**config.mk**
```make
export PLATFORM = ihp-sg13g2
export DESIGN_NAME = bus_uart_tx_flat
export DESIGN_NICKNAME = d
export VERILOG_FILES = /design/src/rtl/tiny_cpu_pkg.sv /design/src/rtl/bus_uart_tx_if.sv /design/src/rtl/bus_uart_tx_byte_fifo.sv /design/src/rtl/bus_uart_tx.sv /design/src/flat_wrapper.sv
export SDC_FILE = /design/constraint.sdc
export NUM_CORES = 1
export LEC_CHECK = 0
export ABC_AREA = 0
export BUFFER_PORTS_ARGS = -buffer_cell sg13g2_buf_2
export CAP_MARGIN = 0
export CORE_MARGIN = 20
export CORE_UTILIZATION = 55
export DETAILED_ROUTE_END_ITERATION = 6
export PLACE_DENSITY = 0.79
export SLEW_MARGIN = 20
export SYNTH_ARGS = -nofsm -noshare
export SYNTH_HDL_FRONTEND = slang
export SYNTH_SLANG_ARGS = --single-unit
```
**constraint.sdc**
```tcl
create_clock -name clk -period 3.5 [get_ports clk]
set_input_delay 0.175 -clock clk [delete_from_list [all_inputs] [get_ports clk]]
set_output_delay 0.175 -clock clk [all_outputs]
set_load 0.02 [all_outputs]
```
**src/rtl/tiny_cpu_pkg.sv**
```systemverilog
// Shared definitions for the tiny CPU bus and its UART transmitter peripheral.
package tiny_cpu_pkg;

  typedef enum logic [1:0] {
    CMD_READ    = 2'd0,
    CMD_WRITE   = 2'd1,
    CMD_READ_B  = 2'd2,
    CMD_WRITE_B = 2'd3
  } bus_cmd_t;

  localparam logic [1:0] UART_REG_DATA   = 2'd0;
  localparam logic [1:0] UART_REG_STATUS = 2'd2;

  localparam int STAT_BUSY  = 0;
  localparam int STAT_FULL  = 1;
  localparam int STAT_EMPTY = 2;
  localparam int STAT_OVF   = 3;

  typedef enum logic [1:0] {
    UART_IDLE,
    UART_START,
    UART_DATA,
    UART_STOP
  } uart_state_t;

endpackage

```
**src/rtl/bus_uart_tx_if.sv**
```systemverilog
// Toggle-handshake bus between the CPU (master) and a bus IP (slave).
interface bus_uart_tx_if;
  logic [15:0] addr;
  logic [1:0]  cmd;
  logic        run;
  logic [15:0] wr_data;
  logic [15:0] rd_data;
  logic        done;

  modport master (output addr, cmd, run, wr_data, input rd_data, done);
  modport slave  (input addr, cmd, run, wr_data, output rd_data, done);
endinterface

```
**src/rtl/bus_uart_tx_byte_fifo.sv**
```systemverilog
// Synchronous FIFO; dout shows the head entry whenever the FIFO is non-empty.
module byte_fifo #(
  parameter int DEPTH = 4,
  parameter int WIDTH = 8
) (
  input  logic             clk,
  input  logic             reset,
  input  logic             push,
  input  logic             pop,
  input  logic [WIDTH-1:0] din,
  output logic [WIDTH-1:0] dout,
  output logic             full,
  output logic             empty
);
  localparam int PTR_W = $clog2(DEPTH);
  localparam int CNT_W = PTR_W + 1;

  logic [WIDTH-1:0] mem [DEPTH];
  logic [PTR_W-1:0] wr_ptr, rd_ptr;
  logic [CNT_W-1:0] count;
  logic             wr_en, rd_en;

  assign full  = (count == CNT_W'(DEPTH));
  assign empty = (count == '0);
  assign wr_en = push && !full;
  assign rd_en = pop && !empty;
  assign dout  = mem[rd_ptr];

  always_ff @(posedge clk) begin
    if (reset) begin
      wr_ptr <= '0;
      rd_ptr <= '0;
      count  <= '0;
    end else begin
      if (wr_en) wr_ptr <= wr_ptr + PTR_W'(1);
      if (rd_en) rd_ptr <= rd_ptr + PTR_W'(1);
      case ({wr_en, rd_en})
        2'b10:   count <= count + CNT_W'(1);
        2'b01:   count <= count - CNT_W'(1);
        default: count <= count;
      endcase
    end
  end

  always_ff @(posedge clk) begin
    if (wr_en) mem[wr_ptr] <= din;
  end
endmodule

```
**src/rtl/bus_uart_tx.sv**
```systemverilog
// Memory-mapped 8N1 UART transmitter: bus slave with DATA/STATUS registers,
// a transmit FIFO and a serialiser FSM.
module bus_uart_tx
  import tiny_cpu_pkg::*;
#(
  parameter int CLKS_PER_BIT = 4,
  parameter int FIFO_DEPTH   = 4
) (
  input  logic          clk,
  input  logic          reset,
  bus_uart_tx_if.slave  bus,
  output logic          txd,
  output logic          tx_busy
);
  localparam int CNT_W = $clog2(CLKS_PER_BIT);

  uart_state_t      state, state_n;
  logic [CNT_W-1:0] cnt, cnt_n;
  logic [2:0]       bit_idx, bit_n;
  logic [7:0]       shift, shift_n;
  logic             pop;

  logic       done_q, overflow;
  logic [15:0] rd_q, rd_next, status;
  logic       pending, is_wr, is_status, push, clr_ovf;
  logic [7:0] fifo_dout;
  logic       fifo_full, fifo_empty;
  bus_cmd_t   cmd_e;
  logic       unused_bits;

  assign unused_bits = ^{bus.addr[15:2], bus.wr_data[15:8]};

  byte_fifo #(.DEPTH(FIFO_DEPTH), .WIDTH(8)) u_fifo (
    .clk(clk), .reset(reset), .push(push), .pop(pop), .din(bus.wr_data[7:0]),
    .dout(fifo_dout), .full(fifo_full), .empty(fifo_empty)
  );

  // Bus slave decode
  assign cmd_e     = bus_cmd_t'(bus.cmd);
  assign pending   = (bus.run != done_q);
  assign is_wr     = (cmd_e == CMD_WRITE) || (cmd_e == CMD_WRITE_B);
  assign is_status = (bus.addr[1] == UART_REG_STATUS[1]);
  assign push      = pending && is_wr && !is_status && !((cmd_e == CMD_WRITE_B) && bus.addr[0]);
  assign clr_ovf   = pending && is_wr && is_status;
  assign tx_busy   = (state != UART_IDLE) || !fifo_empty;

  always_comb begin
    status             = '0;
    status[STAT_BUSY]  = tx_busy;
    status[STAT_FULL]  = fifo_full;
    status[STAT_EMPTY] = fifo_empty;
    status[STAT_OVF]   = overflow;
    rd_next            = '0;
    if (is_status) begin
      if (cmd_e == CMD_READ_B) rd_next = bus.addr[0] ? '0 : {8'h00, status[7:0]};
      else                     rd_next = status;
    end
  end

  always_ff @(posedge clk) begin
    if (reset) begin
      done_q   <= 1'b0;
      rd_q     <= '0;
      overflow <= 1'b0;
    end else if (pending) begin
      done_q <= ~done_q;
      if (!is_wr) rd_q <= rd_next;
      if (push && fifo_full) overflow <= 1'b1;
      else if (clr_ovf)      overflow <= 1'b0;
    end
  end

  assign bus.done    = done_q;
  assign bus.rd_data = rd_q;

  // Serialiser
  always_ff @(posedge clk) begin
    if (reset) begin
      state   <= UART_IDLE;
      cnt     <= '0;
      bit_idx <= '0;
      shift   <= '0;
    end else begin
      state   <= state_n;
      cnt     <= cnt_n;
      bit_idx <= bit_n;
      shift   <= shift_n;
    end
  end

  always_comb begin
    state_n = state;
    cnt_n   = cnt;
    bit_n   = bit_idx;
    shift_n = shift;
    pop     = 1'b0;
    txd     = 1'b1;
    case (state)
      UART_IDLE: begin
        if (!fifo_empty) begin
          pop     = 1'b1;
          shift_n = fifo_dout;
          cnt_n   = '0;
          state_n = UART_START;
        end
      end
      UART_START: begin
        txd = 1'b0;
        if (cnt == CNT_W'(CLKS_PER_BIT - 1)) begin
          cnt_n   = '0;
          bit_n   = '0;
          state_n = UART_DATA;
        end else cnt_n = cnt + CNT_W'(1);
      end
      UART_DATA: begin
        txd = shift[0];
        if (cnt == CNT_W'(CLKS_PER_BIT - 1)) begin
          cnt_n   = '0;
          shift_n = {1'b0, shift[7:1]};
          if (bit_idx == 3'd7) state_n = UART_STOP;
          else                 bit_n   = bit_idx + 3'd1;
        end else cnt_n = cnt + CNT_W'(1);
      end
      UART_STOP: begin
        if (cnt == CNT_W'(CLKS_PER_BIT - 1)) begin
          cnt_n   = '0;
          state_n = UART_IDLE;
        end else cnt_n = cnt + CNT_W'(1);
      end
      default: state_n = UART_IDLE;
    endcase
  end
endmodule

```
**src/flat_wrapper.sv**
```systemverilog
// flat-port wrapper written by rule: the top's interface ports become plain ports
module bus_uart_tx_flat import tiny_cpu_pkg::*;
#(
  parameter int CLKS_PER_BIT = 4,
  parameter int FIFO_DEPTH   = 4
)
  (clk, reset, txd, tx_busy, bus_addr, bus_cmd, bus_run, bus_wr_data, bus_rd_data, bus_done);
  bus_uart_tx_if bus_i ();
  input  logic clk;
  input  logic reset;
  output logic txd;
  output logic tx_busy;
  input wire logic [$bits(bus_i.addr)-1:0] bus_addr;
  input wire logic [$bits(bus_i.cmd)-1:0] bus_cmd;
  input wire logic [$bits(bus_i.run)-1:0] bus_run;
  input wire logic [$bits(bus_i.wr_data)-1:0] bus_wr_data;
  output wire logic [$bits(bus_i.rd_data)-1:0] bus_rd_data;
  output wire logic [$bits(bus_i.done)-1:0] bus_done;
  assign bus_i.addr = bus_addr;
  assign bus_i.cmd = bus_cmd;
  assign bus_i.run = bus_run;
  assign bus_i.wr_data = bus_wr_data;
  assign bus_rd_data = bus_i.rd_data;
  assign bus_done = bus_i.done;
  bus_uart_tx #(.CLKS_PER_BIT(CLKS_PER_BIT), .FIFO_DEPTH(FIFO_DEPTH)) u_core (.clk(clk), .reset(reset), .bus(bus_i), .txd(txd), .tx_busy(tx_busy));
endmodule
```
==> impl_metrics.py, run 1 <==
metrics = {
    "status": {
        "status": "finished, violations left",
        "failing_checks": "fanout limit",
    },
    "clock_tree": {
        "cts_tree": "done",
        "clock-root-buffer": "buf_4",
        "cts_setup_buffers": 0,
        "clock-sinks": 62,
        "clock_latency_ns": 0.33,
        "cts.repair.resized": 0,
        "cts_max_level": 4,
        "cts-buffers-inserted": 17,
        "clk_pin_slew_worst_paths_ns": 0.03,
        "max-clock-path-buffers": 2,
        "postCtsHoldBufs": 0,
    },
    "hold_path": {
        "min-delay-path-class": "in2reg",
    },
    "global_route": {
        "number_of_antenna_violations_at_the_first_check_in_global_routing": 0,
        "busiest_layer": "Metal2",
        "grt_first_pass_wirelength_um": 12600,
        "grt_use_metal3_pct": 8.73,
        "gr-total-overflow": 0,
        "globalRoutemetal4Util_pct": 0,
        "grt_pass1_vias": 2013,
        "grt.total_usage_pct": 5.95,
        "grt_util_metal2_pct": 16.0,
        "maximum_number_of_pins_on_one_net_before_global_route_repair": 17,
    },
    "finish": {
        "layout.cells.most_common_list": "dfrbpq_1, tiehi, mux2_1",
        "area_growth_syn_to_layout_pct": 19.3,
        "nNetsFinal": 386,
        "post-route-util_pct": 68.2,
        "stdcell_count": 349,
        "final_cell_area_um2": 6310,
        "layout-drive-gt1-share_pct": 12.9,
        "fill_cells": 431,
        "diodes": 0,
    },
    "power_and_ir_drop": {
        "vdd_drop_max_v": 0.00160,
        "leakage_power_total_nw": 218,
        "power.density_nw_per_um2": 315,
    },
    "sta": {
        "slew-limit-headroom_pct": 81.8,
        "max_fclk_mhz": 648,
        "setup_tns_ns": 0,
        "finalSetupViolations": 0,
        "grt_setup_unrepaired": "false",
        "period_minus_slack_ns": 1.54,
        "fin_crit_sh_pct": 44.1,
        "slew_of_the_pin_with_the_lowest_slew_margin_ns": 0.456,
        "final_hold_violation_count": 0,
        "slew_violations": 0,
        "clock-skew-final_ns": 0.00412,
        "fanout_violations": 1,
        "layout_setup_ws_ns": 1.96,
    },
    "synthesis": {
        "postSynthRegisterBits": 62,
        "synth_area_um2": 5290,
        "synth_top_flop_cell": "dfrbpq_1",
        "netlist.area_leader.share_pct": 57.4,
        "synth-warning-count": 1,
        "synth.area.top_cells": "dfrbpq_1, mux2_1, mux4_1",
        "syn_avg_cell_area_um2": 21.2,
        "cell_taking_the_most_area_after_synthesis": "dfrbpq_1",
        "postSynthCellCount": 250,
        "synth_cell_types": 31,
        "seq_area_frac_synth_pct": 57.4,
    },
    "flow_run": {
        "cap_viol_max_count": 0,
    },
    "drt": {
        "vias_per_std_cell": 5.43,
        "drt_pre_antenna_iters": 4,
        "wl_per_cell_um": 22.2,
        "routed-via-count": 1896,
        "drt_iter0_drc": 79,
        "postRouteAntennaNets": 0,
        "wirelength_um": 7760,
        "route.detailed.drc": 0,
    },
    "floorplan": {
        "die_height_um": 138,
        "fp-row-count": 25,
        "num_io_pins": 56,
        "horizontal_die_dimension_um": 138,
        "core_box_area_um2": 9250,
        "die_area_um2": 19100,
        "initial_utilization_pct": 57.2,
        "num_tap_cells": 0,
    },
    "setup_path": {
        "setup.worst_path.end_class": "flip-flop",
        "category_of_the_critical_setup_timing_path": "in2reg",
        "cpLargestDelayFamily": "simple AND/OR/NAND/NOR gates",
        "cp_data_required_time_ns": 3.71,
        "critPathLaunchType": "primary input",
        "path_buf_inv": 2,
        "cp.arrival_ns": 1.75,
        "crit_path_cell_chain": "dlygate4sd3_1, buf_2, xor2_1, and3_2, nand2_2, nor3_2, mux2_1",
        "critical-path-slowest-cell": "nor3_2",
        "worstPathMaxFanout": 8,
        "critical-path-max-stage-delay_ns": 0.39,
    },
    "place": {
        "total_instance_count_after_detailed_placement": 328,
        "detailed_place.area_um2": 5880,
        "placement.setup.worst_slack_ns": 2.00,
        "place.detailed.hpwl_um": 5710,
        "gp_congestion": 0.479,
        "place.port_buffers": 21,
    },
}
-- cells by family (layout without fill, tap and decap cells) --
kind of cell	Yosys count	count (layout)	share of synthesized area (%)
mux	43	43	17.8
other cells	2	74	0.274
compound gates	32	32	6.68
simple gates	68	68	10.9
buf+inv	34	61	4.56
flops	62	62	57.4
xor+xnor	9	9	2.47
-- synth_stat cells (2+ instances only) --
master / n
dfrbpq_1: 62
mux2_1: 35
nor2_1: 25
buf_1: 17
nand2_1: 15
a21oi_1: 13
inv_1: 13
a221oi_1: 8
a22oi_1: 8
mux4_1: 8
nand3_1: 6
nor3_1: 5
xor2_1: 5
xnor2_1: 4
nor2b_1: 3
and2_1: 2
buf_2: 2
buf_4: 2
nand2b_1: 2
nor3_2: 2
o21ai_1: 2
or2_1: 2
-- final cells by class --
cell class	instances	area, um^2	area share (%)
tie	74	537	8.51
inverter	13	70.8	1.12
clock buffer	17	392	6.21
clock inverter	2	10.9	0.172
sequential	62	3040	48.1
timing repair buffer	29	267	4.22
multi-input combinational	152	2000	31.7
-- report_power, final --
group          internal (W)  switching [W]  total, W
Clock              0.000345       0.000187  0.000532
Combinational      0.000161       0.000134  0.000295
Sequential          0.00110      0.0000562   0.00116
Total               0.00161       0.000378   0.00199
-- registers in the layout (all words and copies together) (netlist names), named ones only --
register and flops:
u_core.u_fifo.mem 32, u_core.shift 8, u_core.bus.rd_data 4, u_core.bit_idx 3, u_core.u_fifo.count 3, u_core.cnt 2
u_core.state 2, u_core.u_fifo.rd_ptr 2, u_core.u_fifo.wr_ptr 2, u_core.bus.done 1, u_core.overflow 1
-- routing by layer --
metal / up-vias / share of wire (%) / wire [um]
Metal2: 830 / 58 / 4510
Metal3: 19 / 41 / 3190
Metal4: 0 / 0.72 / 56
Metal5: - / 0 / 0
Metal1: 1047 / - / -
-- worst paths after layout --
path                                             to  cells after the start  slack [ns]                          from
hold reg to reg        u_core.shift[4]$_SDFFE_PP0P_                      2        0.31  u_core.shift[4]$_SDFFE_PP0P_
hold / removal    u_core.u_fifo.mem[2][3]$_DFFE_PP_                      2        0.06                bus_wr_data[3]
setup reg to reg  u_core.u_fifo.mem[0][1]$_DFFE_PP_                      5        2.05  u_core.bus.done$_SDFFE_PP0P_
setup / recovery  u_core.u_fifo.mem[0][1]$_DFFE_PP_                      7        1.96                       bus_run
-- per-stage QoR --
stage	power [W]	hold slack, ns
after global placement	0.00145	0.295
final	0.00199	0.0602
after CTS	0.00200	0.00496
after global routing	0.00207	0.0294
after floorplan	0.00140	0.265
after detailed placement	0.00146	0.298
No activity file was read; power rests on OpenSTA's default activity.
==> inputs of run 2 (changes only) <==
CORE_UTILIZATION = 50   (was 55)
PLACE_DENSITY = 0.75   (was 0.79)
clock period = 1.24 ns   (was 3.5 ns; I/O delays follow)
==> impl_metrics.py, run 2 (synthesis gave the netlist of run 1 again) <==
metrics = {
    "sta": {
        "slew_violations": 0,
        "max_fclk_mhz": 870,
        "hold_ws_ns": 0.0859,
        "clock-skew-final_ns": 0.00546,
        "fin_crit_sh_pct": 92.7,
        "finalSetupViolations": 0,
        "period_minus_slack_ns": 1.15,
        "final_hold_violation_count": 0,
        "fanout_violations": 1,
        "setup_tns_ns": 0,
        "grt_setup_unrepaired": "false",
        "slew-limit-headroom_pct": 90.0,
        "slew_of_the_pin_with_the_lowest_slew_margin_ns": 0.251,
    },
    "power_and_ir_drop": {
        "power.share.sequential_pct": 55.5,
        "power.density_nw_per_um2": 870,
        "power_w": 0.00585,
        "leakage_power_total_nw": 249,
        "power_frac_clock_pct": 28.9,
        "switchingPower_w": 0.00114,
        "power_report.internal_total_w": 0.00471,
        "vdd_drop_max_v": 0.00713,
        "comb_power_share_pct": 15.6,
        "switching_share_pct": 19.5,
    },
    "clock_tree": {
        "cts_tree": "done",
        "clk_pin_slew_worst_paths_ns": 0.03,
        "max-clock-path-buffers": 2,
        "cts-buffers-inserted": 17,
        "clock-sinks": 62,
        "clock-root-buffer": "buf_4",
        "cts_max_level": 4,
        "clock_latency_ns": 0.33,
    },
    "floorplan": {
        "num_io_pins": 56,
        "die_height_um": 143,
        "core_box_area_um2": 10100,
        "die_area_um2": 20400,
        "num_tap_cells": 0,
        "initial_utilization_pct": 52.4,
        "fp-row-count": 26,
        "horizontal_die_dimension_um": 143,
    },
    "status": {
        "status": "finished, violations left",
        "failing_checks": "fanout limit",
    },
    "global_route": {
        "grt.total_usage_pct": 5.88,
        "maximum_number_of_pins_on_one_net_before_global_route_repair": 17,
        "gr-total-overflow": 0,
        "number_of_antenna_violations_at_the_first_check_in_global_routing": 0,
        "grt_pass1_vias": 2132,
        "grt_first_pass_wirelength_um": 13000,
    },
    "drt": {
        "wl_per_cell_um": 21.0,
        "wirelength_um": 8110,
        "drt_iter0_drc": 65,
        "postRouteAntennaNets": 0,
        "metal3RoutedLength_um": 3180,
        "routed-via-count": 1957,
        "route.detailed.drc": 0,
        "vias_per_std_cell": 5.07,
        "drt_pre_antenna_iters": 4,
        "metal4WireLength_um": 108,
        "detail_route.wirelength.metal2_um": 4820,
    },
    "flow_run": {
        "cap_viol_max_count": 0,
    },
    "setup_path": {
        "critical-path-slowest-cell": "dfrbpq_2",
        "critPathLaunchType": "flip-flop",
        "crit_path_cell_chain": "xor2_1, and3_2, nand3_1, or2_1, buf_4, mux2_1",
        "critical-path-max-stage-delay_ns": 0.19,
        "reg2reg_depth": 6,
        "worstPathMaxFanout": 8,
        "cp_data_required_time_ns": 1.45,
        "cp.arrival_ns": 1.36,
        "setup.worst_path.end_class": "flip-flop",
        "category_of_the_critical_setup_timing_path": "reg2reg",
    },
    "finish": {
        "nNetsFinal": 410,
        "post-route-util_pct": 66.6,
        "layout.cells.most_common_list": "tiehi, dfrbpq_1, mux2_1",
        "fill_cells": 484,
        "area_growth_syn_to_layout_pct": 27.1,
        "layout-drive-gt1-share_pct": 13.7,
        "regMostFlops": "u_core.u_fifo.mem",
        "diodes": 0,
        "most_common_cell_after_layout_fill_and_taps_aside": "tiehi",
        "largest_register_ffs": 32,
    },
    "hold_path": {
        "hold_depth": 6,
        "min-delay-path-class": "in2reg",
    },
    "place": {
        "place.port_buffers": 21,
        "place.detailed.hpwl_um": 5800,
        "gp_congestion": 0.480,
    },
}
[run 2: final cells by class]
class,count,area (um^2),share of cell area [%]
Tie cell,74,537,7.98
Sequential cell,62,3040,45.2
Inverter,13,70.8,1.05
Clock inverter,2,10.9,0.162
Clock buffer,30,486,7.23
Timing Repair Buffer,53,572,8.50
Multi-Input combinational cell,152,2010,29.9
[run 2: final timing paths]
path | slack (ns) | startpoint | endpoint
max | 0.09 | u_core.bus.done$_SDFFE_PP0P_ | u_core.u_fifo.mem[3][1]$_DFFE_PP_
min reg2reg | 0.31 | u_core.overflow$_SDFFE_PP0P_ | u_core.bus.rd_data[3]$_SDFFE_PP0P_
max reg2reg | 0.09 | u_core.bus.done$_SDFFE_PP0P_ | u_core.u_fifo.mem[3][1]$_DFFE_PP_
min | 0.09 | bus_addr[0] | u_core.bus.rd_data[3]$_SDFFE_PP0P_
[run 2: power groups by stage]
stage                     logic [W]  registers, W  clock network (W)
after CTS                  0.000912       0.00325            0.00173
final                      0.000911       0.00325            0.00169
after floorplan            0.000715       0.00323                  0
after global placement     0.000865       0.00327                  0
after global routing        0.00100       0.00328            0.00181
after detailed placement   0.000881       0.00328                  0
[run 2: critical path: cells and delay by family (launching register included)]
kind	cells	cell delay [ns]
simple gates	3	0.48
mux	1	0.15
flops	1	0.19
xor+xnor	1	0.11
buf+inv	1	0.11
[run 2: timing repair]
item | in CTS | in global routing
setup endpoints to repair | 0 | 2
gates resized for setup | 0 | 2
endpoints found under the hold margin | 35 | 0
hold buffers | 12 | 0
setup buffers | 0 | 0
[run 2: metrics by stage]
step,cells,area (um^2),setup slack [ns]
2_1_floorplan,322,5820,0.00876
3_3_place_gp,342,6020,0.110
3_5_place_dp,342,6020,0.0950
4_1_cts,386,6720,0.0687
5_1_grt,386,6730,0.0309
6_report,386,6730,0.0904
[run 2: layer usage]
metal / up-vias / share of wire, % / GRT usage, %
Metal5: - / 0 / 0
Metal4: 0 / 1.3 / 0
Metal3: 14 / 39 / 8.41
Metal2: 837 / 59 / 16.0
Metal1: 1106 / - / -
==> inputs of run 3 (changes only) <==
MAX_ROUTING_LAYER = Metal4   (was default)
==> impl_metrics.py, run 3 (synthesis gave the netlist of run 1 again) <==
metrics = {
    "sta": {
        "layout_setup_ws_ns": 0.0898,
        "fin_crit_sh_pct": 92.8,
        "slew_of_the_pin_with_the_lowest_slew_margin_ns": 0.250,
        "max_fclk_mhz": 869,
        "finalSetupViolations": 0,
        "slew_violations": 0,
        "clock-skew-final_ns": 0.00555,
        "slew-limit-headroom_pct": 90.0,
        "final_hold_violation_count": 0,
        "fanout_violations": 1,
        "grt_setup_unrepaired": "false",
        "setup_tns_ns": 0,
        "period_minus_slack_ns": 1.15,
    },
    "drt": {
        "wl_per_cell_um": 21.0,
        "drt_iter0_drc": 82,
        "wirelength_um": 8110,
        "postRouteAntennaNets": 0,
        "metal3RoutedLength_um": 3170,
        "vias_per_std_cell": 5.10,
        "routed-via-count": 1969,
        "route.detailed.drc": 0,
        "detail_route.wirelength.metal2_um": 4810,
        "metal4WireLength_um": 130,
        "drt_pre_antenna_iters": 4,
    },
    "finish": {
        "fill_cells": 484,
        "nNetsFinal": 410,
        "final-seq-area_um2": 3040,
        "most_common_cell_after_layout_fill_and_taps_aside": "tiehi",
        "layout.cells.most_common_list": "tiehi, dfrbpq_1, mux2_1",
        "area_growth_syn_to_layout_pct": 27.1,
        "final_cell_area_um2": 6730,
        "multiInputGateArea_um2": 2010,
        "largest_register_ffs": 32,
        "diodes": 0,
        "layout-drive-gt1-share_pct": 13.7,
        "regMostFlops": "u_core.u_fifo.mem",
    },
    "global_route": {
        "gr-total-overflow": 0,
        "grt.total_usage_pct": 8.18,
        "maximum_number_of_pins_on_one_net_before_global_route_repair": 17,
        "number_of_antenna_violations_at_the_first_check_in_global_routing": 0,
        "grt_pass1_vias": 2145,
        "grt_first_pass_wirelength_um": 13100,
    },
    "floorplan": {
        "die_height_um": 143,
        "fp-row-count": 26,
        "horizontal_die_dimension_um": 143,
        "num_io_pins": 56,
        "initial_utilization_pct": 52.4,
        "die_area_um2": 20400,
        "num_tap_cells": 0,
        "core_box_area_um2": 10100,
    },
    "place": {
        "placement.setup.worst_slack_ns": 0.0950,
        "gp_congestion": 0.590,
        "place.port_buffers": 21,
        "place.detailed.hpwl_um": 5800,
        "detailed_place.area_um2": 6020,
    },
    "power_and_ir_drop": {
        "vdd_drop_max_v": 0.00712,
        "leakage_power_total_nw": 249,
        "power.density_nw_per_um2": 869,
    },
    "flow_run": {
        "cap_viol_max_count": 0,
    },
    "clock_tree": {
        "clk_pin_slew_worst_paths_ns": 0.03,
        "clock_latency_ns": 0.33,
        "max-clock-path-buffers": 2,
        "clock-root-buffer": "buf_4",
        "cts_tree": "done",
        "cts_setup_buffers": 0,
        "cts_max_level": 4,
        "clock-sinks": 62,
        "cts-buffers-inserted": 17,
    },
    "status": {
        "failing_checks": "fanout limit",
        "status": "finished, violations left",
    },
    "hold_path": {
        "min-delay-path-class": "in2reg",
    },
    "setup_path": {
        "setup.worst_path.end_class": "flip-flop",
        "worstPathMaxFanout": 8,
        "cp_data_required_time_ns": 1.45,
        "cp.arrival_ns": 1.36,
        "critPathLaunchType": "flip-flop",
        "category_of_the_critical_setup_timing_path": "reg2reg",
    },
}
[run 3: final timing paths]
kind / from / end / slack, ns / cells past startpoint
worst max-delay path: u_core.bus.done$_SDFFE_PP0P_ / u_core.u_fifo.mem[3][1]$_DFFE_PP_ / 0.09 / 6
worst min-delay path: bus_addr[0] / u_core.bus.rd_data[3]$_SDFFE_PP0P_ / 0.09 / 6
worst max register to register: u_core.bus.done$_SDFFE_PP0P_ / u_core.u_fifo.mem[3][1]$_DFFE_PP_ / 0.09 / 6
worst min register to register: u_core.overflow$_SDFFE_PP0P_ / u_core.bus.rd_data[3]$_SDFFE_PP0P_ / 0.31 / 2
[run 3: final cells by class]
| type | count | area share [%] |
|---|---|---|
| flip-flops and latches | 62 | 45.2 |
| multi-input cells | 152 | 29.9 |
| repair buffers | 53 | 8.50 |
| tie cells | 74 | 7.98 |
| clock buffers | 30 | 7.23 |
| inverters | 13 | 1.05 |
| clock inverters | 2 | 0.162 |
[run 3: timing repair]
item,4_1_cts,5_1_grt
setup endpoints to repair,0,2
endpoints found under the hold margin,35,0
resized for setup,0,2
hold buffers,12,0
[run 3: routing by layer]
layer	GRT usage [%]	share of wire (%)	vias up
Metal1	-	-	1105
Metal5	-	0	-
Metal2	16.1	59	839
Metal4	0	1.6	0
Metal3	8.39	39	25
[run 3: through the flow]
stage | hold WS [ns] | power (W) | cells | utilization (%)
after floorplan | 0.152 | 0.00394 | 322 | -
after global placement | 0.212 | 0.00413 | 342 | 59.7
after detailed placement | 0.212 | 0.00416 | 342 | 59.7
after CTS | 0.0668 | 0.00589 | 386 | 66.5
after global routing | 0.0949 | 0.00609 | 386 | 66.6
final | 0.0864 | 0.00584 | 386 | 66.6
[run 3: critical path, stage by stage, from the launching register on]
cell and delay (ns):
dfrbpq_2 0.19, xor2_1 0.11, and3_2 0.17, nand3_1 0.16, or2_1 0.15, buf_4 0.11, mux2_1 0.14
[run 3: where the power goes]
group | total [W] | internal, W | switching (W)
logic | 0.000908 | 0.000496 | 0.000411
registers | 0.00325 | 0.00312 | 0.000130
clock network | 0.00169 | 0.00109 | 0.000598
